## src/rtl/alu_seq.sv

```systemverilog
// alu_seq: sequences scalar or 4x4 matrix ops through a shared 32-bit lane,
// assembling per-element results into a 512-bit buffer for writeback.
module alu_seq (
  input  logic         clk,
  input  logic         rst_n,
  input  logic         in_valid,
  output logic         in_ready,
  input  logic         in_mat,
  input  logic [4:0]   in_rd,
  output logic         lane_valid,
  output logic [1:0]   lane_i,
  output logic [1:0]   lane_j,
  input  logic         lane_done,
  input  logic [31:0]  lane_res,
  output logic         out_valid,
  input  logic         out_ready,
  output logic [511:0] out_res_M,
  output logic [4:0]   out_rd,
  output logic         out_mat,
  input  logic         flush,
  output logic [31:0]  op_count
);
  typedef enum logic [1:0] {IDLE, RUN, DONE} state_t;
  state_t state_q, state_d;
  logic [1:0] i_q, i_d, j_q, j_d;
  logic [511:0] res_q, res_d;
  logic [4:0] rd_q, rd_d;
  logic mat_q, mat_d;
  logic [31:0] op_count_q, op_count_d;
  always_comb begin
    state_d = state_q;
    i_d = i_q;
    j_d = j_q;
    res_d = res_q;
    rd_d = rd_q;
    mat_d = mat_q;
    op_count_d = op_count_q;
    if (flush) begin
      state_d = IDLE;
    end else if (state_q == IDLE && in_valid) begin
      state_d = RUN;
      rd_d = in_rd;
      mat_d = in_mat;
      res_d = '0;
      i_d = 2'd0;
      j_d = 2'd0;
    end else if (state_q == RUN && lane_done) begin
      // element k = 4*i+j lives at bit offset 32*k = {i,j,5'b0}
      res_d[{i_q, j_q, 5'd0} +: 32] = lane_res;
      j_d = j_q + 2'd1;
      i_d = (j_q == 2'd3) ? i_q + 2'd1 : i_q;
      if (!mat_q || {i_q, j_q} == 4'hf) state_d = DONE;
    end else if (state_q == DONE && out_ready) begin
      state_d = IDLE;
      op_count_d = op_count_q + 32'd1;
    end
  end
  always_ff @(posedge clk or negedge rst_n) begin
    if (!rst_n) begin
      state_q <= IDLE;
      i_q <= 2'd0;
      j_q <= 2'd0;
      res_q <= '0;
      rd_q <= 5'd0;
      mat_q <= 1'b0;
      op_count_q <= 32'd0;
    end else begin
      state_q <= state_d;
      i_q <= i_d;
      j_q <= j_d;
      res_q <= res_d;
      rd_q <= rd_d;
      mat_q <= mat_d;
      op_count_q <= op_count_d;
    end
  end
  assign in_ready = state_q == IDLE;
  assign lane_valid = state_q == RUN;
  assign out_valid = state_q == DONE;
  assign lane_i = i_q;
  assign lane_j = j_q;
  assign out_res_M = res_q;
  assign out_rd = rd_q;
  assign out_mat = mat_q;
  assign op_count = op_count_q;
endmodule

```

## config.mk

```make
export PLATFORM = ihp-sg13g2
export DESIGN_NAME = alu_seq
export DESIGN_NICKNAME = d
export VERILOG_FILES = /design/src/rtl/alu_seq.sv
export SDC_FILE = /design/constraint.sdc
export NUM_CORES = 1
export LEC_CHECK = 0
export BUFFER_PORTS_ARGS = -buffer_cell sg13g2_buf_2
export CAP_MARGIN = 5
export CORE_MARGIN = 24
export CORE_UTILIZATION = 55
export DETAILED_ROUTE_END_ITERATION = 8
export GPL_TIMING_DRIVEN = 0
export PLACE_DENSITY = 0.91
export RECOVER_POWER = 100
export SETUP_SLACK_MARGIN = 0.05
export SLEW_MARGIN = 20
export SYNTH_ARGS = -nofsm -noshare
export SYNTH_HDL_FRONTEND = slang
export SYNTH_SLANG_ARGS = --single-unit
```

## constraint.sdc

```tcl
create_clock -name clk -period 1.3 [get_ports clk]
set_input_delay 0.13 -clock clk [delete_from_list [all_inputs] [get_ports clk]]
set_output_delay 0.13 -clock clk [all_outputs]
set_load 0.02 [all_outputs]
```

=== Yosys cells after proc, flatten, opt, wreduce, memory -nomap -nowiden ===
Index checks and enable logic that the tools add are counted.
W data, S select, Z words.

* Word-level logic and storage cells: 48
* Register bits: 556
* Input bits: 44
* Output and inout bits: 557

* Multiplexer cells: 13
* Equality and inequality tests: 5
* Shift operators: 2
* Add/subtract/negate cells: 4
* Reduce and logical (&&, ||, !) cells: 14
* Bitwise logic cells: 3

{| class="wikitable"
|+ Operators with widths
! kind !! count
|-
| $mux W512 || 2
|-
| $bwmux W512 || 1
|-
| $shift A32 B11 Y512 const A || 1
|-
| $shiftx A32 B11 Y512 || 1
|-
| $add A32 B1 Y32 const B || 1
|-
| $mux W2 || 10
|-
| $neg A9 Y11 || 1
|-
| $reduce_and A2 Y1 || 3
|-
| $add A2 B1 Y2 const B || 2
|-
| $eq A2 B2 Y1 const B || 2
|-
| $eq A4 B4 Y1 const B || 1
|-
| $ne A4 B3 Y1 const B || 1
|-
| $reduce_and A4 Y1 || 1
|-
| $reduce_bool A2 Y1 || 2
|-
| $reduce_bool A4 Y1 || 1
|-
| $logic_and A1 B1 Y1 || 3
|-
| $not A1 Y1 || 3
|-
| $reduce_and A3 Y1 || 1
|-
| $eq A2 B1 Y1 const B || 1
|-
| $logic_not A2 Y1 || 1
|-
| $logic_not A1 Y1 || 1
|-
| $logic_or A1 B1 Y1 || 1
|}

=== Depth between registers and ports, before layout ===
Gate-level depths: netlist (run 1).

* Depth in word-level cells: 6
* Mapped depth: 9
* Gate-level depth less buffers: 4

=== Least setup slack after synthesis (run 1) ===
No wires, ideal clock.

* Path type: reg-to-reg
* Start point: register j_q[1] (netlist: lane_j[1])
* End point: register res_q[10] (netlist: out_res_M[10])
* Path buffers: 4
* Clock period less this slack: 1.281 ns
* Required time: 1.178 ns
* Stages on the path, launching flop included: 9
* Setup time: 0.122 ns
* Arrival: 1.159 ns
* Setup slack: 0.019 ns
* Cells stage by stage: dfrbpq_1 -> buf_8 -> or4_1 -> buf_4 -> or2_1 -> a21oi_2 -> buf_4 -> buf_8 -> mux2_1

* Cells in the longest elaborated chain, start to end: 5
* Elaborated cells on any way between the ends: 6
* Classes of those cells: add/sub: 1; shift: 2; mux: 3

{| class="wikitable"
|+ RTL lines
! what !! line !! text
|-
| start, declared || 25 || <nowiki>logic [1:0] i_q, i_d, j_q, j_d;</nowiki>
|-
| start signal, assigned || 70 || <nowiki>j_q <= j_d;</nowiki>
|-
| $neg A9 Y11 (*) || 49 || <nowiki>res_d[{i_q, j_q, 5'd0} +: 32] = lane_res;</nowiki>
|-
| $shiftx A32 B11 Y512 / $shift A32 B11 Y512 (equally long branches) || 49 ||
|-
| $bwmux W512 (*) || 49 ||
|-
| $mux W512 (*) || 47 || <nowiki>end else if (state_q == RUN && lane_done) begin</nowiki>
|-
| $mux W512 (*) || 40 || <nowiki>end else if (state_q == IDLE && in_valid) begin</nowiki>
|-
| end signal, assigned || 71 || <nowiki>res_q <= res_d;</nowiki>
|-
| end, declared || 26 || <nowiki>logic [511:0] res_q, res_d;</nowiki>
|}

Every way passes the cells marked *; elsewhere a longest branch is shown, timed or not. The select of a mux whose other input is x is not followed.
A chain may end at the register's enable or synchronous reset.

=== Worst setup path after layout (run 1) ===
* Start point: register j_q[1] (netlist: lane_j[1])
* End point: register res_q[193] (netlist: out_res_M[193])

The elaborated chain is that of the path after synthesis.

==> metrics.yaml, run 1 <==
drt:
  drt.antenna.violating_nets: 0
  wl_metal2_mm: 89.1
  wl_metal4_mm: 42.7
  drt_iter0_markers: 4125
  drcViolationCount: 0
  vias_per_cell: 8.39
  drt_first_pass_iters: 5
  wl_per_cell_um: 62.6
  via_count: 28900
  routed_wl_mm: 216
  metal3WireLength_mm: 81.9
synthesis:
  ys_top_cells_by_count: "dfrbpq_1 (556), mux2_1 (230), o21ai_1 (207), nor3_1 (198), nand3_1 (146)"
  yosysWarnings: 1
  synth.area.top_cells: "dfrbpq_1 (60%), mux2_1 (9.1%), o21ai_1 (4.1%)"
  seq_area_frac_synth: 0.597
  avgSynthCellArea_um2: 21.5
  ys_seq_elements: 556
  yosysTopAreaCellShare: 0.597
  syn_nets: 2169
  yosysMostFrequentCell: "dfrbpq_1"
  synth_area_um2: 45600
  synthCells: 2125
  ys.flop_type: "dfrbpq_1"
  netlist-cell-type-count: 36
  synth_area_leader_cell: "dfrbpq_1"
place:
  portBuffers: 598
  globalplace.congestion: 0.613
  placement.cell_area_um2: 53300
  hpwl_mm: 118
global_route:
  grt_pass1_wl_mm: 263
  grt_pass1_vias: 25600
  grt_use_total: 0.218
  grt_overflow: 0
  grt_max_degree: 17
  antenna_found_initial: 0
clock_network:
  clock-sinks: 556
  tritoncts: "done"
  clock_path_buffers: 3
  cts-buffers-inserted: 87
  clk_latency_ps: 330
  clkTransAtPathRegs_ps: 30
  h-tree-depth: 4
  cts_root_buf: "buf_16"
timing:
  max_slew_margin: 0.868
  finClkSkew_ps: 16.7
  fin_crit_sh: 1.26
  drv_slew: 0
  min_period_ps: 1640
  fmax_mhz: 609
  finalSetupViolations: 613
  rsz0062_at_grt: "true"
  setup_ws_ps: -343
  worstMarginPinSlew_ps: 331
  hold_violations: 0
  drv_fanout: 1
power:
  totalPowerFinal_mw: 59.6
  cellLeakagePower_nw: 1530
  power_density_nw_per_um2: 831
  max-vdd-ir-drop_v: 0.0237
worst_setup_path:
  worst-endpoint-required_ps: 1470
  r2r_start: "lane_j[1]"
  r2r_slack_ps: -340
  r2r_cells: 11
  cp_max_fo: 7
  path_cells: "buf_8 > buf_16 > nand2b_1 > buf_2 > or4_1 > buf_8 > buf_16 > buf_4 > buf_16 > buf_8 > o21ai_1"
  critPathCaptureType: "flop"
  critPathLaunch: "lane_j[1]"
  timing.rr.end: "out_res_M[193]"
  arrival_ps: 1810
  slowest_stage: "or4_1"
  startpoint_type: "flop"
  slowest_delay_ps: 280
  crit_type: "reg2reg"
die:
  ios: 601
  num_rows: 75
  coreArea_um2: 81500
  die-area_um2: 113000
  initial_core_util: 0.560
  die_y_um: 336
  die_x_um: 336
  tap_cells: 0
status:
  status: "complete, but fails checks"
  failed_checks: "fanout limit, setup timing"
min_path:
  min_path_cells: 3
  hold_path_class: "in2reg"
  whs_endpoint: "out_res_M[12]"
  hold_path_startpoint: "lane_res[12]"
final_layout:
  area_growth_pct: 57.3
  fillers: 2039
  final_nets: 3478
  final_area_um2: 71700
  drive_above_1_share: 0.298
  num_antenna_cells: 0
run:
  drv_cap: 0
## sequential cells by signal (all words and copies together) (netlist names)
name	flops
out_res_M	512
op_count	32
out_rd	5
lane_i	2
lane_j	2
state_q	2
out_mat	1
## worst max path at each step
stage                                 to  cells after the start
after global placement    out_res_M[392]                      1
after detailed placement  out_res_M[264]                     11
after global routing      out_res_M[193]                     10
after CTS                 out_res_M[294]                     10
after floorplan            out_res_M[10]                      8
final                     out_res_M[193]                     11
## timing repair
action / CTS / global route
hold endpoints to repair: 7 / 0
hold buffers: 7 / 0
setup buffers: 206 / 134
endpoints found under the setup margin: 600 / 639
pin swaps: 277 / 98
resized for setup: 1163 / 173
## critical path: cells and delay by family, from the launching register on
| family | cells | cell delay (ps) |
|---|---|---|
| buf+inv | 8 | 740 |
| flops | 1 | 200 |
| compound gates | 1 | 170 |
| simple gates | 2 | 370 |
## placed cells by master, fill, tap and decap left out, types with 4 or more instances in the layout
| master | Yosys | layout |
|---|---|---|
| nor3_1 | 198 | 68 |
| buf_4 | 83 | 71 |
| dfrbpq_2 | 0 | 6 |
| or4_1 | 4 | 4 |
| nand2_1 | 12 | 9 |
| dfrbpq_1 | 556 | 550 |
| nor2b_1 | 7 | 5 |
| buf_8 | 31 | 188 |
| nand2_2 | 30 | 33 |
| buf_2 | 103 | 151 |
| nor3_2 | 1 | 131 |
| nand3_1 | 146 | 146 |
| nor2_2 | 1 | 4 |
| nand2b_1 | 8 | 7 |
| nor2_1 | 9 | 6 |
| o21ai_1 | 207 | 207 |
| dlygate4sd3_1 | 0 | 7 |
| mux2_1 | 230 | 230 |
| a21oi_2 | 4 | 9 |
| xnor2_1 | 30 | 30 |
| a21o_1 | 131 | 131 |
| inv_1 | 75 | 73 |
| buf_1 | 27 | 833 |
| nor4_2 | 2 | 99 |
| and2_1 | 74 | 73 |
| buf_16 | 13 | 324 |
| nand4_1 | 21 | 21 |
## per-layer routing
layer | vias to the layer above | global-route usage | share of wire
Metal1 | 10600 | - | -
Metal2 | 14200 | 0.513 | 0.41
Metal3 | 3820 | 0.300 | 0.38
Metal4 | 279 | 0.0883 | 0.20
Metal5 | - | 0.00204 | 0.0093
## cells by family (layout without fill, tap and decap cells)
logic type,Yosys count,count (layout),share of synthesized area
simple gates,623,623,0.131
flops,556,556,0.597
compound gates,352,352,0.0810
buf+inv,332,1650,0.0891
mux,230,230,0.0915
xor+xnor,32,32,0.0102
## metrics by stage
| stage | util | std cells | setup WS [ps] | TNS [ps] | hold WS [ps] |
|---|---|---|---|---|---|
| floorplan | - | 2125 | 53.3 | 0 | 226 |
| global placement | 0.626 | 2723 | -5400 | -2884300 | 271 |
| detailed placement | 0.654 | 3030 | -865 | -342560 | 273 |
| CTS | 0.863 | 3336 | -143 | -39480 | 31.6 |
| global route | 0.880 | 3443 | -354 | -130750 | 48.7 |
| finish | 0.880 | 3443 | -343 | -115990 | 91.3 |
## final cells by class
| class | count | area [um2] | area share |
|---|---|---|---|
| Sequential cell | 556 | 27200 | 0.380 |
| Timing Repair Buffer | 1235 | 17200 | 0.240 |
| Multi-Input combinational cell | 1237 | 16400 | 0.228 |
| Buffer | 242 | 6080 | 0.0847 |
| Clock buffer | 97 | 4400 | 0.0613 |
| Inverter | 75 | 419 | 0.00584 |
| Clock inverter | 1 | 10.9 | 0.000152 |
## report_power, final
part | switching, mW | internal [mW]
logic | 9.00 | 7.59
clock network | 6.24 | 10.9
registers | 0.743 | 25.2
Power figures use the tool's default switching activity.
==> inputs of run 2 (changes only) <==
--- a/config.mk
+++ b/config.mk
@@ -7,12 +7,14 @@
 export LEC_CHECK = 0
 export BUFFER_PORTS_ARGS = -buffer_cell sg13g2_buf_2
 export CAP_MARGIN = 5
+export CORE_ASPECT_RATIO = 0.8
 export CORE_MARGIN = 24
 export CORE_UTILIZATION = 55
 export DETAILED_ROUTE_END_ITERATION = 8
 export GPL_TIMING_DRIVEN = 0
 export PLACE_DENSITY = 0.91
 export RECOVER_POWER = 100
+export REMOVE_ABC_BUFFERS = 1
 export SETUP_SLACK_MARGIN = 0.05
 export SLEW_MARGIN = 20
 export SYNTH_ARGS = -nofsm -noshare
==> run 2 against run 1 <==
  * The run still ends with fanout limit, setup timing unresolved
  * Power is 2.7% lower
  * Cell count decreased by 2.2%
  * Clock skew shrank 5.9 ps
  * Via count is 4.8% lower
  * Global-route usage fell by 1.8 points
  * Maximum frequency fell by 1.8%
  * Flip-flop and latch count stayed put
  * Worst hold slack worse by 7.9 ps
  * Critical path depth stayed put
  * Sequential share of layout area grew 1.0 points
  * Combinational power is 8% lower
  * Worst setup slack worse by 31 ps
  * Largest power group unchanged
  * Highest routed layer unchanged
==> metrics.yaml, run 2 (synthesized netlist as in run 1, its figures left out) <==
status:
  status: "complete, but fails checks"
  failed_checks: "fanout limit, setup timing"
worst_setup_path:
  arrival_ps: 1830  # +20 ps
  startpoint_type: "flop"
  r2r_cells: 11  # unchanged
  critPathCaptureType: "flop"
  worst-endpoint-required_ps: 1460  # about the same
  timing.rr.end: "out_res_M[170]"
  slowest_stage: "dfrbpq_2"
  r2r_start: "state_q[1]"
  crit_type: "reg2reg"
  cp_max_fo: 6  # -1
  r2r_slack_ps: -370  # -30 ps
  slowest_delay_ps: 210  # -70 ps
  path_cells: "buf_8 > buf_8 > nor2_2 > and3_2 > buf_1 > nand3_1 > buf_8 > buf_16 > buf_16 > buf_16 > o21ai_1"
clock_network:
  cts_root_buf: "buf_16"
  clock_path_buffers: 3  # unchanged
  clkTransAtPathRegs_ps: 30  # about the same
  h-tree-depth: 4  # unchanged
  clock-sinks: 556  # unchanged
  cts-buffers-inserted: 87  # unchanged
  tritoncts: "done"
  clk_latency_ps: 340  # about the same
final_layout:
  instances_no_fill: 3366  # -2.2%
  area_growth_pct: 53.2
  largest_register_ffs: 512  # unchanged
  fillers: 2261  # +11%
  final_common_cell: "buf_1"
  num_antenna_cells: 0  # unchanged
  final_core_utilization: 0.858  # -0.0222
  drive_above_1_share: 0.270  # -0.0276
  final_nets: 3401  # -2.2%
  final-seq-area_um2: 27300  # about the same
  multiInputGateArea_um2: 15700  # -4.1%
  final_cell_mix: "buf_1 (795), dfrbpq_1 (549), buf_16 (303)"
global_route:
  grt_max_degree: 17  # unchanged
  grt_pass1_wl_mm: 246  # -6.4%
  grt_overflow: 0  # unchanged
  grt_use_total: 0.200  # -0.0183
  antenna_found_initial: 0  # unchanged
  grt_pass1_vias: 24700  # -3.3%
timing:
  finClkSkew_ps: 10.8  # -5.91 ps
  fmax_mhz: 598  # -1.8%
  rsz0062_at_grt: "true"
  min_period_ps: 1670  # +30.7 ps
  setup_ws_ps: -373  # -30.7 ps
  finalSetupViolations: 594  # -3.1%
  hold_violations: 0  # unchanged
  drv_slew: 0  # unchanged
  fin_crit_sh: 1.29  # +0.0236
  worstMarginPinSlew_ps: 354  # +23.7 ps
  drv_fanout: 1  # unchanged
  max_slew_margin: 0.859  # -0.00944
run:
  drv_cap: 0  # unchanged
min_path:
  whs_endpoint: "out_res_M[27]"
  hold_path_startpoint: "lane_res[27]"
  min_path_cells: 3  # unchanged
  hold_path_class: "in2reg"
die:
  die-area_um2: 113000  # +0.15%
  initial_core_util: 0.560  # about the same
  coreArea_um2: 81400  # about the same
  num_rows: 67  # -11%
  die_y_um: 306  # -9.0%
  tap_cells: 0  # unchanged
  ios: 601  # unchanged
  die_x_um: 370  # +10%
power:
  power_density_nw_per_um2: 829  # -0.15%
  cellLeakagePower_nw: 1580  # +3.5%
  max-vdd-ir-drop_v: 0.0468  # +98%
place:
  dp.cells: 2933  # -3.2%
  globalplace.congestion: 0.575  # -6.2%
  portBuffers: 600  # +0.33%
  hpwl_mm: 115  # -2.8%
drt:
  wl_per_cell_um: 58.8  # -6.2%
  via_count: 27500  # -4.8%
  drt_first_pass_iters: 5  # unchanged
  vias_per_cell: 8.17  # -2.6%
  drt_iter0_markers: 3718  # -9.9%
  drt.antenna.violating_nets: 0  # unchanged
  drcViolationCount: 0  # unchanged
  routed_wl_mm: 198  # -8.3%
==> run 2: layout make-up <==
type                    count  area share
clock buffers              97      0.0630
clock inverters             1    0.000156
inverters                  75     0.00602
multi-input cells        1237       0.225
flip-flops and latches    556       0.390
repair buffers           1400       0.316
==> run 2: per-stage QoR <==
stage	setup TNS, ps	worst slack, ps	hold WS (ps)	instance area (um2)	total power [mW]
2_1_floorplan	-1009270	-2730	183	42000	29.5
3_3_place_gp	-4757790	-5480	272	47400	33.1
3_5_place_dp	-457720	-1330	273	50800	34.3
4_1_cts	-47040	-188	39.0	67700	55.1
5_1_grt	-128820	-400	53.5	69900	58.7
6_report	-112080	-373	83.4	69900	58.0
==> run 2: repair_timing <==
| action | 4_1_cts | 5_1_grt |
|---|---|---|
| resized for setup | 1233 | 355 |
| pin swaps | 212 | 121 |
| endpoints found under the hold margin | 6 | 0 |
| setup buffers | 271 | 133 |
| setup endpoints to repair | 566 | 557 |
| hold buffers | 6 | 0 |
==> run 2: how the worst max path moves through the flow <==
stage / from / endpoint / slack [ps]
floorplan: state_q[0] / out_res_M[288] / -2730
global placement: rst_n / out_res_M[304] / -5480
detailed placement: state_q[0] / out_res_M[358] / -1330
CTS: lane_i[0] / out_res_M[212] / -190
global route: state_q[0] / out_res_M[170] / -400
finish: state_q[1] / out_res_M[170] / -370
==> run 2: routing by layer <==
| layer | GRT usage | vias up | routed length (um) |
|---|---|---|---|
| Metal1 | - | 10400 | - |
| Metal3 | 0.255 | 3189 | 69500 |
| Metal5 | 0.000510 | - | 941 |
| Metal4 | 0.0787 | 176 | 38500 |
| Metal2 | 0.499 | 13700 | 88900 |
==> run 2: critical path: cells and delay by family, from the launching register on <==
family                 cells  cell delay, ps
buffers and inverters      7             640
and+or+nand+nor            3             460
DFF                        1             210
AOI/OAI and AO/OA          1             180
==> run 2: where the power goes <==
| group | total (mW) | internal, mW | switching [mW] |
|---|---|---|---|
| sequential | 25.9 | 25.2 | 0.734 |
| clock | 16.9 | 10.9 | 6.03 |
| combinational | 15.2 | 6.91 | 8.26 |
==> inputs of run 3 (changes only) <==
--- a/config.mk
+++ b/config.mk
@@ -16,6 +16,7 @@
 export RECOVER_POWER = 100
 export REMOVE_ABC_BUFFERS = 1
 export SETUP_SLACK_MARGIN = 0.05
+export SKIP_LAST_GASP = 1
 export SLEW_MARGIN = 20
 export SYNTH_ARGS = -nofsm -noshare
 export SYNTH_HDL_FRONTEND = slang
==> run 3 against run 2 <==
  * The flow still finishes with violations (fanout limit, setup timing)
  * Power is 0.18% higher
  * Combinational power about the same
  * Non-clock buffer count is 12 higher
  * Utilization up 0.20 points
  * Clock-buffer cell count stayed put
  * Critical path depth stayed put
  * Worst hold slack worse by 8.2 ps
  * Sequential power barely moved
  * Register-to-register slack about the same
  * Clock power barely moved
  * Cell area up 0.23%
  * Critical path type unchanged
==> metrics.yaml, run 3 (synthesized netlist as in run 1, its figures left out) <==
status:
  status: "complete, but fails checks"
  failed_checks: "fanout limit, setup timing"
timing:
  fmax_mhz: 600  # +0.47%
  rsz0062_at_grt: "true"
  setup_ws_ps: -366  # +7.88 ps
  worstMarginPinSlew_ps: 340  # -14.0 ps
  drv_fanout: 1  # unchanged
  fin_crit_sh: 1.28  # -0.00606
  finalSetupViolations: 573  # -3.5%
  whs_ps: 75.2  # -8.22 ps
  hold_violations: 0  # unchanged
  drv_slew: 0  # unchanged
  tns_ps: -102730  # +9350 ps
  max_slew_margin: 0.864  # +0.00557
  finClkSkew_ps: 11.7  # +0.869 ps
  min_period_ps: 1670  # -7.88 ps
final_layout:
  multiInputGateArea_um2: 15700  # +0.16%
  final_core_utilization: 0.860  # +0.00200
  final-seq-area_um2: 27300  # unchanged
  fillers: 2237  # -1.1%
  drive_above_1_share: 0.269  # -0.000960
  final_cell_mix: "buf_1 (814), dfrbpq_1 (549), buf_16 (300)"
  num_antenna_cells: 0  # unchanged
  largest_register_ffs: 512  # unchanged
  final_nets: 3413  # +0.35%
  area_growth_pct: 53.6
  final_common_cell: "buf_1"
power:
  switchingPower_mw: 15.1  # +0.63%
  switching_share: 0.260  # +0.00116
  comb_power_share: 0.261  # about the same
  max-vdd-ir-drop_v: 0.0290  # -38%
  power_density_nw_per_um2: 829  # about the same
  cellLeakagePower_nw: 1580  # about the same
  p_int_mw: 42.9  # about the same
  pwr-share-clk: 0.292  # about the same
  p_seq_frac: 0.447  # about the same
worst_setup_path:
  cp_max_fo: 8  # +2
  critPathCaptureType: "flop"
  r2r_cells: 11  # unchanged
  slowest_delay_ps: 220  # about the same
  worst-endpoint-required_ps: 1450  # about the same
  path_cells: "buf_8 > buf_16 > mux2_2 > and3_2 > buf_1 > buf_1 > nand3_1 > buf_4 > buf_8 > buf_16 > o21ai_1"
  slowest_stage: "o21ai_1"
  worst-path-buf-inv: 7  # unchanged
  r2r_start: "state_q[0]"
  path_depth: 11  # unchanged
  r2r_slack_ps: -370  # about the same
  startpoint_type: "flop"
  crit_family: "buffers and inverters"
  timing.rr.end: "out_res_M[428]"
  crit_type: "reg2reg"
  arrival_ps: 1820  # about the same
clock_network:
  h-tree-depth: 4  # unchanged
  cts-buffers-inserted: 87  # unchanged
  clock_path_buffers: 3  # unchanged
  clk_latency_ps: 340  # about the same
  tritoncts: "done"
  cts_root_buf: "buf_16"
  clock-sinks: 556  # unchanged
  clkTransAtPathRegs_ps: 30  # about the same
drt:
  routed_wl_mm: 202  # +2.0%
  drcViolationCount: 0  # unchanged
  vias_per_cell: 8.21  # +0.47%
  drt_iter0_markers: 3946  # +6.1%
  via_count: 27700  # +0.83%
  drt_first_pass_iters: 5  # unchanged
  drt.antenna.violating_nets: 0  # unchanged
  wl_per_cell_um: 59.7  # +1.6%
min_path:
  min_path_cells: 3  # unchanged
  whs_endpoint: "out_res_M[28]"
  hold_path_startpoint: "lane_res[28]"
  hold_path_class: "in2reg"
die:
  tap_cells: 0  # unchanged
  initial_core_util: 0.560  # unchanged
  ios: 601  # unchanged
  die-area_um2: 113000  # unchanged
  die_x_um: 370  # unchanged
  die_y_um: 306  # unchanged
  coreArea_um2: 81400  # unchanged
  num_rows: 67  # unchanged
global_route:
  grt_use_total: 0.200  # about the same
  grt_pass1_wl_mm: 246  # -0.22%
  antenna_found_initial: 0  # unchanged
  grt_overflow: 0  # unchanged
  grt_max_degree: 17  # unchanged
  grt_pass1_vias: 24700  # -0.069%
place:
  hpwl_mm: 115  # unchanged
  globalplace.congestion: 0.575  # unchanged
  portBuffers: 600  # unchanged
run:
  drv_cap: 0  # unchanged
==> run 3: worst max-delay path by stage <==
stage | startpoint | slack [ps] | endpoint
2_1_floorplan | state_q[0] | -2730 | out_res_M[288]
3_3_place_gp | rst_n | -5480 | out_res_M[304]
3_5_place_dp | state_q[0] | -1330 | out_res_M[358]
4_1_cts | lane_i[0] | -190 | out_res_M[212]
5_1_grt | state_q[0] | -380 | out_res_M[428]
6_report | state_q[0] | -370 | out_res_M[428]
==> run 3: worst min-delay path: stages <==
cell and delay (ps):
buf_2 70, and2_1 70, mux2_1 100
==> run 3: cell type report <==
type / instances / share of cell area
sequential: 556 / 0.389
clock buffer: 97 / 0.0628
inverter: 75 / 0.00614
clock inverter: 1 / 0.000155
multi-input combinational: 1237 / 0.225
timing repair buffer: 1412 / 0.317
==> run 3: per-stage QoR <==
step	worst slack (ps)	power [mW]	std cells	cell area (um2)
after floorplan	-2730	29.5	1868	42000
after detailed placement	-1330	34.3	2933	50800
after global placement	-5480	33.1	2468	47400
after CTS	-188	55.1	3282	67500
final	-366	58.1	3378	70000
after global routing	-376	58.9	3378	70000
==> run 3: power by group through the flow <==
stage | combinational [mW] | sequential [mW] | clock (mW)
final | 15.2 | 25.9 | 17.0
after global routing | 15.6 | 26.0 | 17.3
after CTS | 13.2 | 25.7 | 16.2
after detailed placement | 8.41 | 25.9 | 0
after global placement | 6.81 | 26.3 | 0
after floorplan | 2.86 | 26.6 | 0
==> run 3: layer usage <==
metal	part of all wire	track usage	wire length [um]
Metal5	0.0035	0.000871	716
Metal4	0.20	0.0789	40100
Metal3	0.35	0.253	70900
Metal2	0.45	0.501	90000
==> run 3: timing repair <==
action,CTS,global route
endpoints found under the setup margin,566,558
setup buffers,271,135
hold buffers,6,0
gates resized for setup,1218,362
gates cloned,0,0
hold endpoints to repair,6,0
pin swaps,208,131
